File: src/rtl/sym_frame_tx_pkg.sv
// rtl/sym_frame_tx_pkg.sv - shared state encoding, symbol constants and gap-load helper
package sym_tx_pkg;

  typedef enum logic [2:0] {
    ST_IDLE = 3'd0,
    ST_PRE  = 3'd1,
    ST_DATA = 3'd2,
    ST_PAR  = 3'd3,
    ST_GAP  = 3'd4
  } state_t;

  localparam logic [1:0] SYM_PREAMBLE = 2'b11;
  localparam logic [1:0] SYM_IDLE     = 2'b00;

  // The gap timer counts down to zero, so it starts one below the gap length.
  function automatic logic [3:0] gap_load(input int gap);
    return (gap > 0) ? 4'(gap - 1) : 4'd0;
  endfunction

endpackage

File: src/rtl/sym_frame_tx_if.sv
// rtl/sym_frame_tx_if.sv - byte-in / symbol-out bus between producer, transmitter and receiver
interface sym_tx_if;
  logic       s_valid;
  logic [7:0] s_data;
  logic       s_ready;
  logic [1:0] sym;
  logic       sym_valid;
  logic       busy;

  modport master (
    output s_valid, s_data,
    input  s_ready, sym, sym_valid, busy
  );

  modport slave (
    input  s_valid, s_data,
    output s_ready, sym, sym_valid, busy
  );
endinterface

File: src/rtl/sym_frame_tx_gap_timer.sv
// rtl/sym_frame_tx_gap_timer.sv - 4-bit down-counter timing the idle gap after each frame
module sym_gap_timer (
  input  logic       clk,
  input  logic       rstn,
  input  logic       i_load,
  input  logic [3:0] i_load_val,
  input  logic       i_tick,
  output logic       o_done
);

  logic [3:0] r_cnt;

  always_ff @(posedge clk or negedge rstn) begin
    if (!rstn) begin
      r_cnt <= 4'd0;
    end else if (i_load) begin
      r_cnt <= i_load_val;
    end else if (i_tick && (r_cnt != 4'd0)) begin
      r_cnt <= r_cnt - 4'd1;
    end
  end

  assign o_done = (r_cnt == 4'd0);

endmodule

File: src/rtl/sym_frame_tx.sv
// rtl/sym_frame_tx.sv - frames each accepted byte as preamble, four 2-bit data symbols and parity
module sym_frame_tx
  import sym_tx_pkg::*;
#(
  parameter int GAP_CYCLES = 1,
  parameter bit MSB_FIRST  = 1'b1
) (
  input  logic     clk,
  input  logic     rstn,
  sym_tx_if.slave  bus
);

  localparam logic [3:0] GAP_LOAD = gap_load(GAP_CYCLES);

  state_t     r_state;
  state_t     w_next;
  logic [1:0] r_cnt;
  logic [7:0] r_shift;
  logic [1:0] r_par;
  logic [1:0] w_data_sym;
  logic       w_accept;
  logic       w_gap_load;
  logic       w_gap_tick;
  logic       w_gap_done;

  // The outgoing slice always sits at the end that shifts out first.
  assign w_data_sym = MSB_FIRST ? r_shift[7:6] : r_shift[1:0];
  assign w_accept   = (r_state == ST_IDLE) && bus.s_valid;

  always_ff @(posedge clk or negedge rstn) begin
    if (!rstn) begin
      r_state <= ST_IDLE;
    end else begin
      r_state <= w_next;
    end
  end

  always_comb begin
    w_next        = r_state;
    w_gap_load    = 1'b0;
    w_gap_tick    = 1'b0;
    bus.sym       = SYM_IDLE;
    bus.sym_valid = 1'b0;
    case (r_state)
      ST_IDLE: begin
        if (bus.s_valid) w_next = ST_PRE;
      end
      ST_PRE: begin
        bus.sym       = SYM_PREAMBLE;
        bus.sym_valid = 1'b1;
        w_next        = ST_DATA;
      end
      ST_DATA: begin
        bus.sym       = w_data_sym;
        bus.sym_valid = 1'b1;
        if (r_cnt == 2'd3) w_next = ST_PAR;
      end
      ST_PAR: begin
        bus.sym       = r_par;
        bus.sym_valid = 1'b1;
        if (GAP_CYCLES > 0) begin
          w_next     = ST_GAP;
          w_gap_load = 1'b1;
        end else begin
          w_next = ST_IDLE;
        end
      end
      ST_GAP: begin
        w_gap_tick = 1'b1;
        if (w_gap_done) w_next = ST_IDLE;
      end
      default: w_next = ST_IDLE;
    endcase
  end

  always_ff @(posedge clk or negedge rstn) begin
    if (!rstn) begin
      r_cnt   <= 2'd0;
      r_shift <= 8'h00;
      r_par   <= 2'b00;
    end else begin
      case (r_state)
        ST_IDLE: begin
          if (w_accept) begin
            r_shift <= bus.s_data;
            r_par   <= 2'b00;
            r_cnt   <= 2'd0;
          end
        end
        ST_PRE: begin
          r_cnt <= 2'd0;
        end
        ST_DATA: begin
          r_par   <= r_par ^ w_data_sym;
          r_shift <= MSB_FIRST ? {r_shift[5:0], 2'b00} : {2'b00, r_shift[7:2]};
          r_cnt   <= r_cnt + 2'd1;
        end
        default: begin
        end
      endcase
    end
  end

  assign bus.s_ready = (r_state == ST_IDLE);
  assign bus.busy    = (r_state != ST_IDLE);

  sym_gap_timer u_gap_timer (
    .clk        (clk),
    .rstn       (rstn),
    .i_load     (w_gap_load),
    .i_load_val (GAP_LOAD),
    .i_tick     (w_gap_tick),
    .o_done     (w_gap_done)
  );

endmodule

File: src/flat_wrapper.sv
// flat-port wrapper written by rule: the top's interface ports become plain ports
module sym_frame_tx_flat import sym_tx_pkg::*;
#(
  parameter int GAP_CYCLES = 1,
  parameter bit MSB_FIRST  = 1'b1
)
  (clk, rstn, bus_s_valid, bus_s_data, bus_s_ready, bus_sym, bus_sym_valid, bus_busy);
  sym_tx_if bus_i ();
  input  logic clk;
  input  logic rstn;
  input wire logic [$bits(bus_i.s_valid)-1:0] bus_s_valid;
  input wire logic [$bits(bus_i.s_data)-1:0] bus_s_data;
  output wire logic [$bits(bus_i.s_ready)-1:0] bus_s_ready;
  output wire logic [$bits(bus_i.sym)-1:0] bus_sym;
  output wire logic [$bits(bus_i.sym_valid)-1:0] bus_sym_valid;
  output wire logic [$bits(bus_i.busy)-1:0] bus_busy;
  assign bus_i.s_valid = bus_s_valid;
  assign bus_i.s_data = bus_s_data;
  assign bus_s_ready = bus_i.s_ready;
  assign bus_sym = bus_i.sym;
  assign bus_sym_valid = bus_i.sym_valid;
  assign bus_busy = bus_i.busy;
  sym_frame_tx #(.GAP_CYCLES(GAP_CYCLES), .MSB_FIRST(MSB_FIRST)) u_core (.clk(clk), .rstn(rstn), .bus(bus_i));
endmodule
File: config.mk
export PLATFORM = ihp-sg13g2
export DESIGN_NAME = sym_frame_tx_flat
export DESIGN_NICKNAME = d
export VERILOG_FILES = /design/src/rtl/sym_frame_tx_pkg.sv /design/src/rtl/sym_frame_tx_if.sv /design/src/rtl/sym_frame_tx_gap_timer.sv /design/src/rtl/sym_frame_tx.sv /design/src/flat_wrapper.sv
export SDC_FILE = /design/constraint.sdc
export NUM_CORES = 1
export LEC_CHECK = 0
export ABC_AREA = 1
export BUFFER_PORTS_ARGS = -buffer_cell sg13g2_buf_2
export CAP_MARGIN = 20
export CORE_MARGIN = 20
export CORE_UTILIZATION = 35
export CTS_BUF_LIST = sg13g2_buf_2 sg13g2_buf_4 sg13g2_buf_8
export DETAILED_ROUTE_END_ITERATION = 8
export HOLD_SLACK_MARGIN = 0.03
export PLACE_DENSITY = 0.55
export SLEW_MARGIN = 40
export SYNTH_ARGS = -nofsm -noshare
export SYNTH_HDL_FRONTEND = slang
export SYNTH_SLANG_ARGS = --single-unit
File: constraint.sdc
create_clock -name clk -period 0.81 [get_ports clk]
set_input_delay 0.1215 -clock clk [delete_from_list [all_inputs] [get_ports clk]]
set_output_delay 0.1215 -clock clk [all_outputs]
set_load 0.02 [all_outputs]
# Word level (Yosys, flattened, before mapping)
# Cells that the tools add are included.
dict set report classes {
  n_reduce_logical 13
  eq_ne 9
  n_bitwise 1
  n_mux 15
  addsub 2
}
# op n
set ops {}
lappend ops {{$pmux W8 S2} 1}
lappend ops {{$pmux W3 S5} 1}
lappend ops {{$pmux W2 S3} 2}
lappend ops {{$mux W3} 3}
lappend ops {{$mux W4} 2}
lappend ops {{$mux W8} 1}
lappend ops {{$eq A3 B2 Y1 const B} 2}
lappend ops {{$reduce_bool A3 Y1} 2}
lappend ops {{$logic_not A4 Y1} 1}
lappend ops {{$ne A2 B1 Y1 const B} 2}
lappend ops {{$ne A2 B2 Y1 const B} 2}
lappend ops {{$pmux W2 S2} 1}
lappend ops {{$reduce_and A2 Y1} 2}
lappend ops {{$reduce_bool A2 Y1} 2}
lappend ops {{$reduce_bool A4 Y1} 1}
lappend ops {{$sub A4 B1 Y4 const B} 1}
lappend ops {{$eq A3 B1 Y1 const B} 1}
lappend ops {{$eq A3 B3 Y1 const B} 1}
lappend ops {{$logic_not A3 Y1} 1}
lappend ops {{$mux W1} 3}
lappend ops {{$reduce_and A3 Y1} 1}
lappend ops {{$reduce_or A3 Y1} 1}
lappend ops {{$add A2 B1 Y2 const B} 1}
lappend ops {{$eq A2 B2 Y1 const B} 1}
lappend ops {{other kinds (3)} 4}
dict set report word_totals {
  elab_cells 45
  inputBits 11
  register_bits 19
}

# Logic depth before layout (Yosys ltp)
# Gate-level depths: netlist of the first run.
dict set report logic_depth {
  word_depth 5
  ltp_mapped 7
}

# Cells and area by module
# From an unflattened synthesis of the first run, not the netlist that was laid out.
dict set report unflattened {
  hier_cells 145
  hier_area_um2 1939.6
}
# module cells_per_inst area_per_inst_um2 instances
set modules_own_cells {}
lappend modules_own_cells {sym_frame_tx 107 1475.1 1}
lappend modules_own_cells {sym_gap_timer 38 464.5 1}

# Worst setup path after synthesis of the first run
# No wires, ideal clock.
dict set report synth_timing {
  kind {reg-to-output}
  from {register u_core.r_state[2]}
  to {output bus_busy}
  path_slack_ps -93
  path_buffers 1
  t_arrival_ps 781
  required_time_ps 688
  stages_incl_launch_ff 6
  cell_sequence {dfrbpq_1 > nor2_2 > buf_2 > inv_1 > nor2_1 > inv_1}
}
dict set report synth_between {
  elab_chain_cells 1
}
# element line
set synth_lines {}
lappend synth_lines {{start: declaration} sym_frame_tx.sv:15} ;# state_t r_state;
lappend synth_lines {{start signal: assignment} sym_frame_tx.sv:34} ;# r_state <= w_next;
lappend synth_lines {{$reduce_bool A3 Y1} sym_frame_tx.sv:105} ;# assign bus.busy = (r_state != ST_IDLE);
lappend synth_lines {{end: declaration} flat_wrapper.sv:16} ;# output wire logic [$bits(bus_i.busy)-1:0] bus_busy;
# No other way between the ends.

# Final worst setup path of the first run
dict set report layout_timing {
  from {register u_core.r_state[1]}
  to {output bus_sym_valid}
}
dict set report layout_between {
  elab_chain_cells 3
}
# element line
set layout_lines {}
lappend layout_lines {{$eq A3 B1 Y1 / $eq A3 B2 Y1 (equally long branches)} sym_frame_tx.sv:44} ;# case (r_state)
lappend layout_lines {{$reduce_or A3 Y1 (no source line) (*)} n/a}
lappend layout_lines {{$mux W1 (*)} sym_frame_tx.sv:44}
lappend layout_lines {{end: declaration} flat_wrapper.sv:15} ;# output wire logic [$bits(bus_i.sym_valid)-1:0] bus_sym_valid;
# Mark *: on every way between the ends. The rest lies on a longest branch, timed or not.

==> results of run 1 <==
power breakdown:
group          internal (uW)  switching, uW
Combinational           1060            933
Clock                    278            226
Sequential              1780            172
Total                   3130           1330
through the flow:
step	utilization (%)	total power (uW)	setup slack, ns
floorplan	-	2960	-0.0144
global placement	43.3	3420	-0.0402
detailed placement	43.3	3450	-0.0551
CTS	48.5	4370	-0.159
global route	49.5	4760	-0.232
finish	49.5	4460	-0.172
routing by layer:
| layer | wire (um) | up-vias |
|---|---|---|
| Metal5 | 0 | - |
| Metal1 | - | 526 |
| Metal4 | 44 | 0 |
| Metal2 | 1840 | 392 |
| Metal3 | 1700 | 8 |
registers in the layout, summed over array words and instances (netlist names):
signal and cells:
u_core.r_shift 8, u_core.u_gap_timer.r_cnt 4, u_core.r_state 3, u_core.r_cnt 2, u_core.r_par 2
synth_stat cells:
cell type / instances / area share, %
o21ai_1: 3 / 1.4
dfrbpq_1: 19 / 49
xnor2_1: 1 / 0.76
nor2_2: 1 / 0.57
a21oi_1: 3 / 1.4
nor3_1: 2 / 0.96
buf_2: 1 / 0.48
nor2_1: 8 / 3.1
xor2_1: 1 / 0.76
nor2b_1: 6 / 2.9
nand2_2: 3 / 1.7
nand4_1: 5 / 2.9
nor3_2: 2 / 1.7
nand3_1: 12 / 5.7
nand2b_1: 6 / 2.9
nand2_1: 38 / 15
inv_1: 17 / 4.9
buf_1: 1 / 0.38
buf_16: 1 / 2.4
nand3b_1: 1 / 0.67
inv_8: 1 / 0.96
worst reg2reg max path: stages (launching register included):
cell and delay, ns:
dfrbpq_2 0.23, buf_4 0.10, buf_8 0.07, o21ai_1 0.12
buf_4 0.14, nand2b_1 0.05, nor2b_2 0.08
what timing repair did:
item | 4_1_cts | 5_1_grt
setup buffers | 10 | 5
setup endpoints to repair | 14 | 21
resized for setup | 19 | 11
cloned | 0 | 0
pin swaps | 10 | 7
area by class of cell:
cell class | instances | area share, %
Multi-Input combinational cell | 92 | 33.4
Inverter | 18 | 4.70
Timing Repair Buffer | 45 | 20.1
Clock inverter | 1 | 0.220
Clock buffer | 7 | 3.67
Sequential cell | 19 | 37.9
cells by family (layout without fill, tap and decap cells):
kind of cell / after synthesis / count (layout) / synth area share, %
xor gates and xnor gates: 2 / 2 / 1.53
AOI/OAI and AO/OA: 6 / 6 / 2.87
and+or+nand+nor: 84 / 84 / 37.5
DFF: 19 / 19 / 49.0
buffers and inverters: 21 / 71 / 9.07
path summary, 6_finish.rpt:
| path | slack, ns | endpoint | cells after the start | start |
|---|---|---|---|---|
| worst min-delay path | 0.10 | u_core.r_shift[1] | 3 | bus_s_data[1] |
| worst min register to register | 0.28 | u_core.u_gap_timer.r_cnt[3] | 2 | u_core.u_gap_timer.r_cnt[3] |
| min in group asynchronous | 0.14 | u_core.r_shift[1] | 1 | rstn |
| max in group asynchronous | 0.46 | u_core.r_cnt[1] | 2 | rstn |
| worst max-delay path | -0.17 | bus_sym_valid | 6 | u_core.r_state[1] |
| worst max register to register | -0.08 | u_core.r_shift[5] | 6 | u_core.r_state[1] |
==> results.md, run 1 <==
- Failing checks: negative setup slack
- Ratio of cells with drive above 1 in the final layout: 33.5%
- Clock tree sinks: 19
- Crit path cell chain: buf_4 > buf_8 > buf_8 > nor2_2 > nor2_2 > buf_2
- Peak supply drop: 13300 uV
- Syn Nets: 143
- Routed Antenna Nets: 0
- Synth unique cells: 21
- Worst Path Max Fanout: 5
- Starting Density: 38.0%
- P_leak: 0.168 uW
- CP max stage delay: 0.24 ns
- Worst-margin pin slew: 0.141 ns
- H-tree depth: 2
- Reg clk slew, reported paths: 0.04 ns
- Clk buf depth: 2
- Total iterations of the first detailed-routing run: 4
- # DRC: 0
- Yosys warns: 1
- Setup violators final: 19
- Rel. slew slack: 94.4%
- Row Count: 18
- Setup crit end kind: output port
- Min Hold Slack: 0.102 ns
- Core ar.: 5000 um2
- CTS root buf: buf_4
- Tap cells: 0
- PnR worst setup slack: -0.172 ns
- Buffers & Inverters on Critical Path: 4
- Initial DRC count: 32
- Chip height: 114 um
- Dpl cell area: 2160 um2
- Final non-filler cell total: 182
- Via count of the first global-routing pass: 1019
- Critical path startpoint category: flip-flop
- Crit path kind: reg -> out
- Initial antenna violation count: 0
- Register bit total from synthesis: 19
- Via density: 5.09
- Setup TNS: -1.44 ns
- Final hold violations: 0
- Busiest layer in global routing: Metal2
- Global-route wire length before repair: 5930 um
- Critical Path AT: 0.86 ns
- Hpwl dp: 2670 um
- DP Cell Count: 166
- Filler instances: 326
- Ports: 16
- Die width: 114 um
- Final Slew Violations: 0
- Slowest CP cell: dfrbpq_2
- Post-route minimum period: 0.982 ns
- Pwr dens: 1800 nW/um2
- Syn avg cell area: 14.4 um2
- Global-route usage over all layers: 4.30%
- Worst-case clock skew: 0.00627 ns
- Outcome: complete, but fails checks
- Max frequency: 1020 MHz
- Largest net degree at the start of global routing: 9
- Commonest non-fill, non-tap cell in the layout: nand2_1
- CTS buffer count: 5
- MaxCap Viol Count: 0
- Period utilization: 121%
- # nets final: 192
- Worst Path Required: 0.69 ns
- Metal4 Use GR: 0%
- Via count: 926
- Class of the worst hold path: in -> reg
- Post-Syn Area: 1900 um2
- Seq. cell area: 936 um2
- CTS Hold Bufs: 0
- DRT Wirelength: 3580 um
- Most frequent cells in the layout: nand2_1 (37), buf_2 (26), dfrbpq_1 (16)
- Final Cell Area: 2470 um2
- Cells after Synth: 132
- Die Area: 12900 um2
- Metal3 Use GR: 7.38%
- Sequential-to-total area share from yosys stat: 49.0%
- Antenna cell count: 0
- Clock Latency Late Sink: 0.19 ns
- CTS tree: built
- Grt total ovfl: 0
- DR WL/cell: 19.7 um
- Max-fanout violation count: 0
- Grt Metal2 use: 10.2%
- RSZ-0062 raised after global routing: yes
- Port buffer count: 15
- Area of the multi-input gates: 826 um2
- Top delay family on crit path: buffers and inverters
- Global placement routability congestion: 0.491
- Area growth, synth to finish: 30.1%
Note: power is estimated with default switching activity, not from simulation.
==> inputs of run 2 (changes only) <==
- clock period: 0.81 -> 0.9 ns (I/O delays scaled with it)
==> results.md, run 2 (same netlist as run 1, synthesis figures left out) <==
- Switching part of the total power: 31.0% (+1.1 points)
- Rel. slew slack: 94.1% (-0.21 points)
- Routed Antenna Nets: 0 (unchanged)
- Worst-margin pin slew: 0.147 ns (+0.00534 ns)
- Clock share of power: 10.8% (-0.5 points)
- Worst r2r src: u_core.r_state[1]
- Worst Path Required: 0.76 ns (+0.07 ns)
- Ports: 16 (unchanged)
- Antenna cell count: 0 (unchanged)
- Initial antenna violation count: 0 (unchanged)
- # DRC: 0 (unchanged)
- Crit path cell chain: inv_8 > nor3_2 > nand2_2 > nand3_1 > buf_2
- H-tree depth: 2 (unchanged)
- Worst hold stages: 3 (unchanged)
- Crit path kind: reg -> out
- Pwr dens: 1560 nW/um2 (-13%)
- Clock tree sinks: 19 (unchanged)
- Port buffer count: 15 (unchanged)
- Peak supply drop: 15000 uV (+12%)
- Global placement routability congestion: 0.490 (-0.24%)
- Core ar.: 5000 um2 (unchanged)
- Regs by FF count: u_core.r_shift (8), u_core.u_gap_timer.r_cnt (4), u_core.r_state (3)
- CTS buffer count: 5 (unchanged)
- Via density: 5.31 (+4.5%)
- Setup violators final: 4 (-15)
- DR WL/cell: 19.6 um (-0.23%)
- MaxCap Viol Count: 0 (unchanged)
- Via count of the first global-routing pass: 1042 (+2.3%)
- Global-route usage over all layers: 4.22% (-0.082 points)
- Grt total ovfl: 0 (unchanged)
- Largest Register: u_core.r_shift
- Most frequent cells in the layout: nand2_1 (36), buf_2 (27), inv_1 (17)
- P_leak: 0.175 uW (+4.1%)
- Area growth, synth to finish: 22.4%
- CTS Hold Bufs: 0 (unchanged)
- Via count: 946 (+2.2%)
- Period utilization: 107%
- Failing checks: negative setup slack
- Setup crit end kind: output port
- Comb power frac: 40.8% (-4.0 points)
- PnR worst setup slack: -0.0590 ns (+0.113 ns)
- Pint: 2510 uW (-20%)
- R2r setup slk: 0.02 ns (+0.10 ns)
- Ratio of cells with drive above 1 in the final layout: 28.7% (-4.9 points)
- Class of the worst hold path: in -> reg
- Worst hold endpoint: u_core.r_shift[0]
- Die width: 114 um (unchanged)
- Clock Latency Late Sink: 0.19 ns (about the same)
- Max FFs per register: 8 (unchanged)
- Final core utilization: 46.6% (-2.9 points)
- Hold Path Origin: bus_s_data[0]
- Crit Reg-Reg Endpoint: u_core.r_shift[5]
- Worst Reg2Reg Path Length in Cells: 6 (unchanged)
- RSZ-0062 raised after global routing: yes
- Die Area: 12900 um2 (unchanged)
- CTS root buf: buf_4
- Post-route minimum period: 0.959 ns
- Clk buf depth: 2 (unchanged)
- Starting Density: 38.0% (unchanged)
- Global-route wire length before repair: 5910 um (-0.35%)
- Hpwl dp: 2700 um (+1.3%)
- Largest net degree at the start of global routing: 9 (unchanged)
- # nets final: 190 (-1.0%)
- Setup TNS: -0.162 ns (+1.28 ns)
- Row Count: 18 (unchanged)
- Worst Path Max Fanout: 4 (-1)
- Power, Total: 3640 uW (-18%)
- Seq pwr share: 48.5% (+4.6 points)
- Worst-case clock skew: 0.00199 ns (-0.00428 ns)
- DP Worst Slack: 0.0209 ns (+0.0759 ns)
- DRT Wirelength: 3500 um (-2.4%)
- Tap cells: 0 (unchanged)
- Final Slew Violations: 0 (unchanged)
- Critical path startpoint category: flip-flop
- CTS tree: built
- Total iterations of the first detailed-routing run: 4 (unchanged)
- Max frequency: 1040 MHz
- Final hold violations: 0 (unchanged)
- Outcome: complete, but fails checks
- Max-fanout violation count: 0 (unchanged)
- Psw: 1130 uW (-15%)
- CP max stage delay: 0.24 ns (about the same)
- Initial DRC count: 51 (+59%)
- Commonest non-fill, non-tap cell in the layout: nand2_1
- Slowest CP cell: dfrbpq_2
- Critical Path AT: 0.82 ns (-0.04 ns)
- Chip height: 114 um (unchanged)
- Reg clk slew, reported paths: 0.04 ns (about the same)
## run 2: power groups by stage
stage               Clock (uW)  Combinational (uW)  Sequential (uW)
floorplan                    0                 945             1710
global placement             0                1240             1750
detailed placement           0                1270             1760
CTS                        406                1450             1750
global route               441                1690             1780
finish                     392                1480             1760
## run 2: critical path, delay by kind of cell, from the launching register on
kind                   cells  cell delay, ns
buffers and inverters      2            0.15
flip-flops                 1            0.24
AND/OR/NAND/NOR            3            0.26
## run 2: stage by stage
step	std cells	hold slack, ns	area [um2]
floorplan	132	0.232	1900
global placement	159	0.263	2090
detailed placement	159	0.271	2090
CTS	177	0.119	2280
global route	178	0.129	2330
finish	178	0.127	2330
## run 2: per-layer routing
layer,track usage [%],vias to the layer above,wire (um)
Metal2,10.3,410,1850
Metal5,0,-,0
Metal3,6.98,12,1590
Metal4,0,0,64
Metal1,-,524,-
## run 2: what timing repair did
action / in CTS / in global routing
setup buffers: 12 / 6
setup endpoints to repair: 5 / 20
pin swaps: 4 / 8
resized for setup: 8 / 14
endpoints found under the hold margin: 0 / 0
## run 2: worst max-delay path by stage
stage                           start                     endpoint  cells after the start
global placement    u_core.r_state[2]              u_core.r_cnt[1]                      6
global route        u_core.r_state[1]                   bus_sym[1]                      5
CTS                 u_core.r_state[1]                   bus_sym[0]                      5
finish              u_core.r_state[1]                   bus_sym[0]                      5
detailed placement  u_core.r_state[1]  u_core.u_gap_timer.r_cnt[2]                      6
floorplan           u_core.r_state[1]                   bus_sym[0]                      5
## run 2: area by class of cell
| cell class | count | area, um2 |
|---|---|---|
| Multi-Input combinational cell | 92 | 822 |
| Clock buffer | 5 | 72.6 |
| Fill cell | 323 | 2670 |
| Timing Repair Buffer | 43 | 377 |
| Clock inverter | 1 | 5.44 |
| Sequential cell | 19 | 936 |
| Inverter | 18 | 112 |
==> inputs of run 3 (changes only) <==
- CORE_UTILIZATION: 35 -> 45
- PLACE_DENSITY: 0.55 -> 0.68
==> results.md, run 3 (same netlist as run 1, synthesis figures left out) <==
- DRT Wirelength: 3510 um (+0.29%)
- Hpwl dp: 2540 um (-6.0%)
- Total iterations of the first detailed-routing run: 4 (unchanged)
- Largest Register: u_core.r_shift
- Max frequency: 985 MHz (-5.5%)
- P_leak: 0.112 uW (-36%)
- Peak supply drop: 15000 uV (+0.28%)
- Pwr dens: 1560 nW/um2 (about the same)
- Routed Antenna Nets: 0 (unchanged)
- CTS root buf: buf_2
- Outcome: complete, but fails checks
- Area of the multi-input gates: 826 um2 (+0.44%)
- Largest net degree at the start of global routing: 9 (unchanged)
- Regs by FF count: u_core.r_shift (8), u_core.u_gap_timer.r_cnt (4), u_core.r_state (3)
- Area growth, synth to finish: 21.3%
- Final non-filler cell total: 177 (-0.56%)
- Setup crit end kind: output port
- DP Worst Slack: -0.00804 ns (-0.0289 ns)
- Via density: 5.33 (+0.25%)
- Seq. cell area: 936 um2 (unchanged)
- Final Slew Violations: 0 (unchanged)
- Final core utilization: 58.8% (+12 points)
- Worst Path Required: 0.76 ns (about the same)
- Ports: 16 (unchanged)
- Filler instances: 220 (-32%)
- Class of the worst hold path: in -> reg
- Crit Reg-Reg Endpoint: u_core.r_shift[5]
- MaxCap Viol Count: 0 (unchanged)
- Worst hold stages: 3 (unchanged)
- Setup violators final: 14 (+10)
- Critical Path AT: 0.88 ns (+0.06 ns)
- DRT Metal2 WL: 1990 um (+7.7%)
- Die Area: 11000 um2 (-15%)
- DR WL Metal4: 60 um (-6.3%)
- Crit path kind: reg -> out
- Clock Latency Late Sink: 0.20 ns (about the same)
- Global-route wire length before repair: 5570 um (-5.7%)
- Failing checks: negative setup slack
- DR WL/cell: 19.8 um (+0.85%)
- Antenna cell count: 0 (unchanged)
- Power, Total: 3600 uW (-0.92%)
- CTS tree: built
- Post-route minimum period: 1.01 ns (+0.0558 ns)
- CTS buffer count: 5 (unchanged)
- Setup TNS: -0.885 ns (-0.723 ns)
- PnR worst setup slack: -0.115 ns (-0.0558 ns)
- Initial antenna violation count: 0 (unchanged)
- Worst-margin pin slew: 0.226 ns (+0.0789 ns)
- Die width: 105 um (-7.6%)
- Worst-case clock skew: 0.00924 ns (+0.00726 ns)
- Worst Reg2Reg Path Length in Cells: 6 (unchanged)
- Critical path startpoint category: flip-flop
- Chip height: 105 um (-7.6%)
- Core ar.: 3920 um2 (-22%)
- Port buffer count: 15 (unchanged)
- Period utilization: 113% (+6.2 points)
- DP Cell Count: 155 (-2.5%)
- Tap cells: 0 (unchanged)
- Reg clk slew, reported paths: 0.06 ns (+0.02 ns)
- Row Count: 16 (-2)
- Clock tree sinks: 19 (unchanged)
- Final hold violations: 0 (unchanged)
- Metal3 WL: 1460 um (-8.1%)
- Commonest non-fill, non-tap cell in the layout: nand2_1
- CTS Hold Bufs: 0 (unchanged)
- Via count of the first global-routing pass: 982 (-5.8%)
- Ratio of cells with drive above 1 in the final layout: 26.0% (-2.7 points)
- # nets final: 189 (-0.53%)
- Most frequent cells in the layout: nand2_1 (32), buf_2 (24), buf_1 (20)
- Worst hold endpoint: u_core.r_shift[1]
- Starting Density: 48.5% (+10 points)
- R2r setup slk: -0.07 ns (-0.09 ns)
- Worst r2r src: u_core.r_state[1]
- Initial DRC count: 70 (+37%)
- Global-route usage over all layers: 4.84% (+0.62 points)
- Global placement routability congestion: 0.471 (-3.8%)
- Max FFs per register: 8 (unchanged)
- Via count: 943 (-0.32%)
- Worst Path Max Fanout: 4 (unchanged)
- Grt total ovfl: 0 (unchanged)
- RSZ-0062 raised after global routing: yes
- Rel. slew slack: 91.0% (-3.1 points)
- Max-fanout violation count: 0 (unchanged)
- Hold Path Origin: bus_s_data[1]
- Clk buf depth: 2 (unchanged)
- H-tree depth: 2 (unchanged)
- # DRC: 0 (unchanged)
run 3: cell count changes in the layout (fill, tap and decap cells not counted), sizes merged:
cell  before  now
buf       48   47
run 3: worst max-delay path by stage:
stage,startpoint,endpoint,slack (ns)
global placement,u_core.r_state[1],u_core.r_shift[4],0.009
global route,u_core.r_state[1],bus_sym[0],-0.19
finish,u_core.r_state[1],bus_sym[1],-0.11
CTS,u_core.r_state[1],bus_sym[0],-0.12
detailed placement,u_core.r_state[1],u_core.r_shift[6],-0.008
floorplan,u_core.r_state[1],bus_sym[0],0.06
run 3: layer usage:
metal	part of all wire (%)	global-route usage [%]	vias up
Metal4	1.7	0	0
Metal1	-	-	518
Metal5	0	0	-
Metal2	57	12.0	410
Metal3	42	7.87	15
run 3: power by group:
part / switching, uW / internal, uW / total, uW
Combinational: 819 / 730 / 1550
Sequential: 162 / 1600 / 1760
Clock: 176 / 114 / 290
run 3: worst max-delay path, cell delays in order (launching register included):
cell	delay, ns
dfrbpq_2	0.25
inv_8	0.04
nor3_2	0.15
nand2_2	0.09
nand3_1	0.05
buf_2	0.11
run 3: final cells by class:
class,instances,area share [%]
Timing Repair Buffer,42,16.5
Multi-Input combinational cell,92,35.8
Clock inverter,1,0.236
Sequential cell,19,40.6
Clock buffer,5,1.97
Inverter,18,4.88
run 3: timing repair:
item,4_1_cts,5_1_grt
setup buffers,16,6
resized for setup,9,9
hold endpoints to repair,0,0
endpoints found under the setup margin,11,19
pin swaps,6,6
run 3: per-stage QoR:
step	instance area, um2	hold slack (ns)
floorplan	1900	0.232
global placement	2060	0.270
detailed placement	2060	0.279
CTS	2280	0.107
global route	2300	0.105
finish	2300	0.114
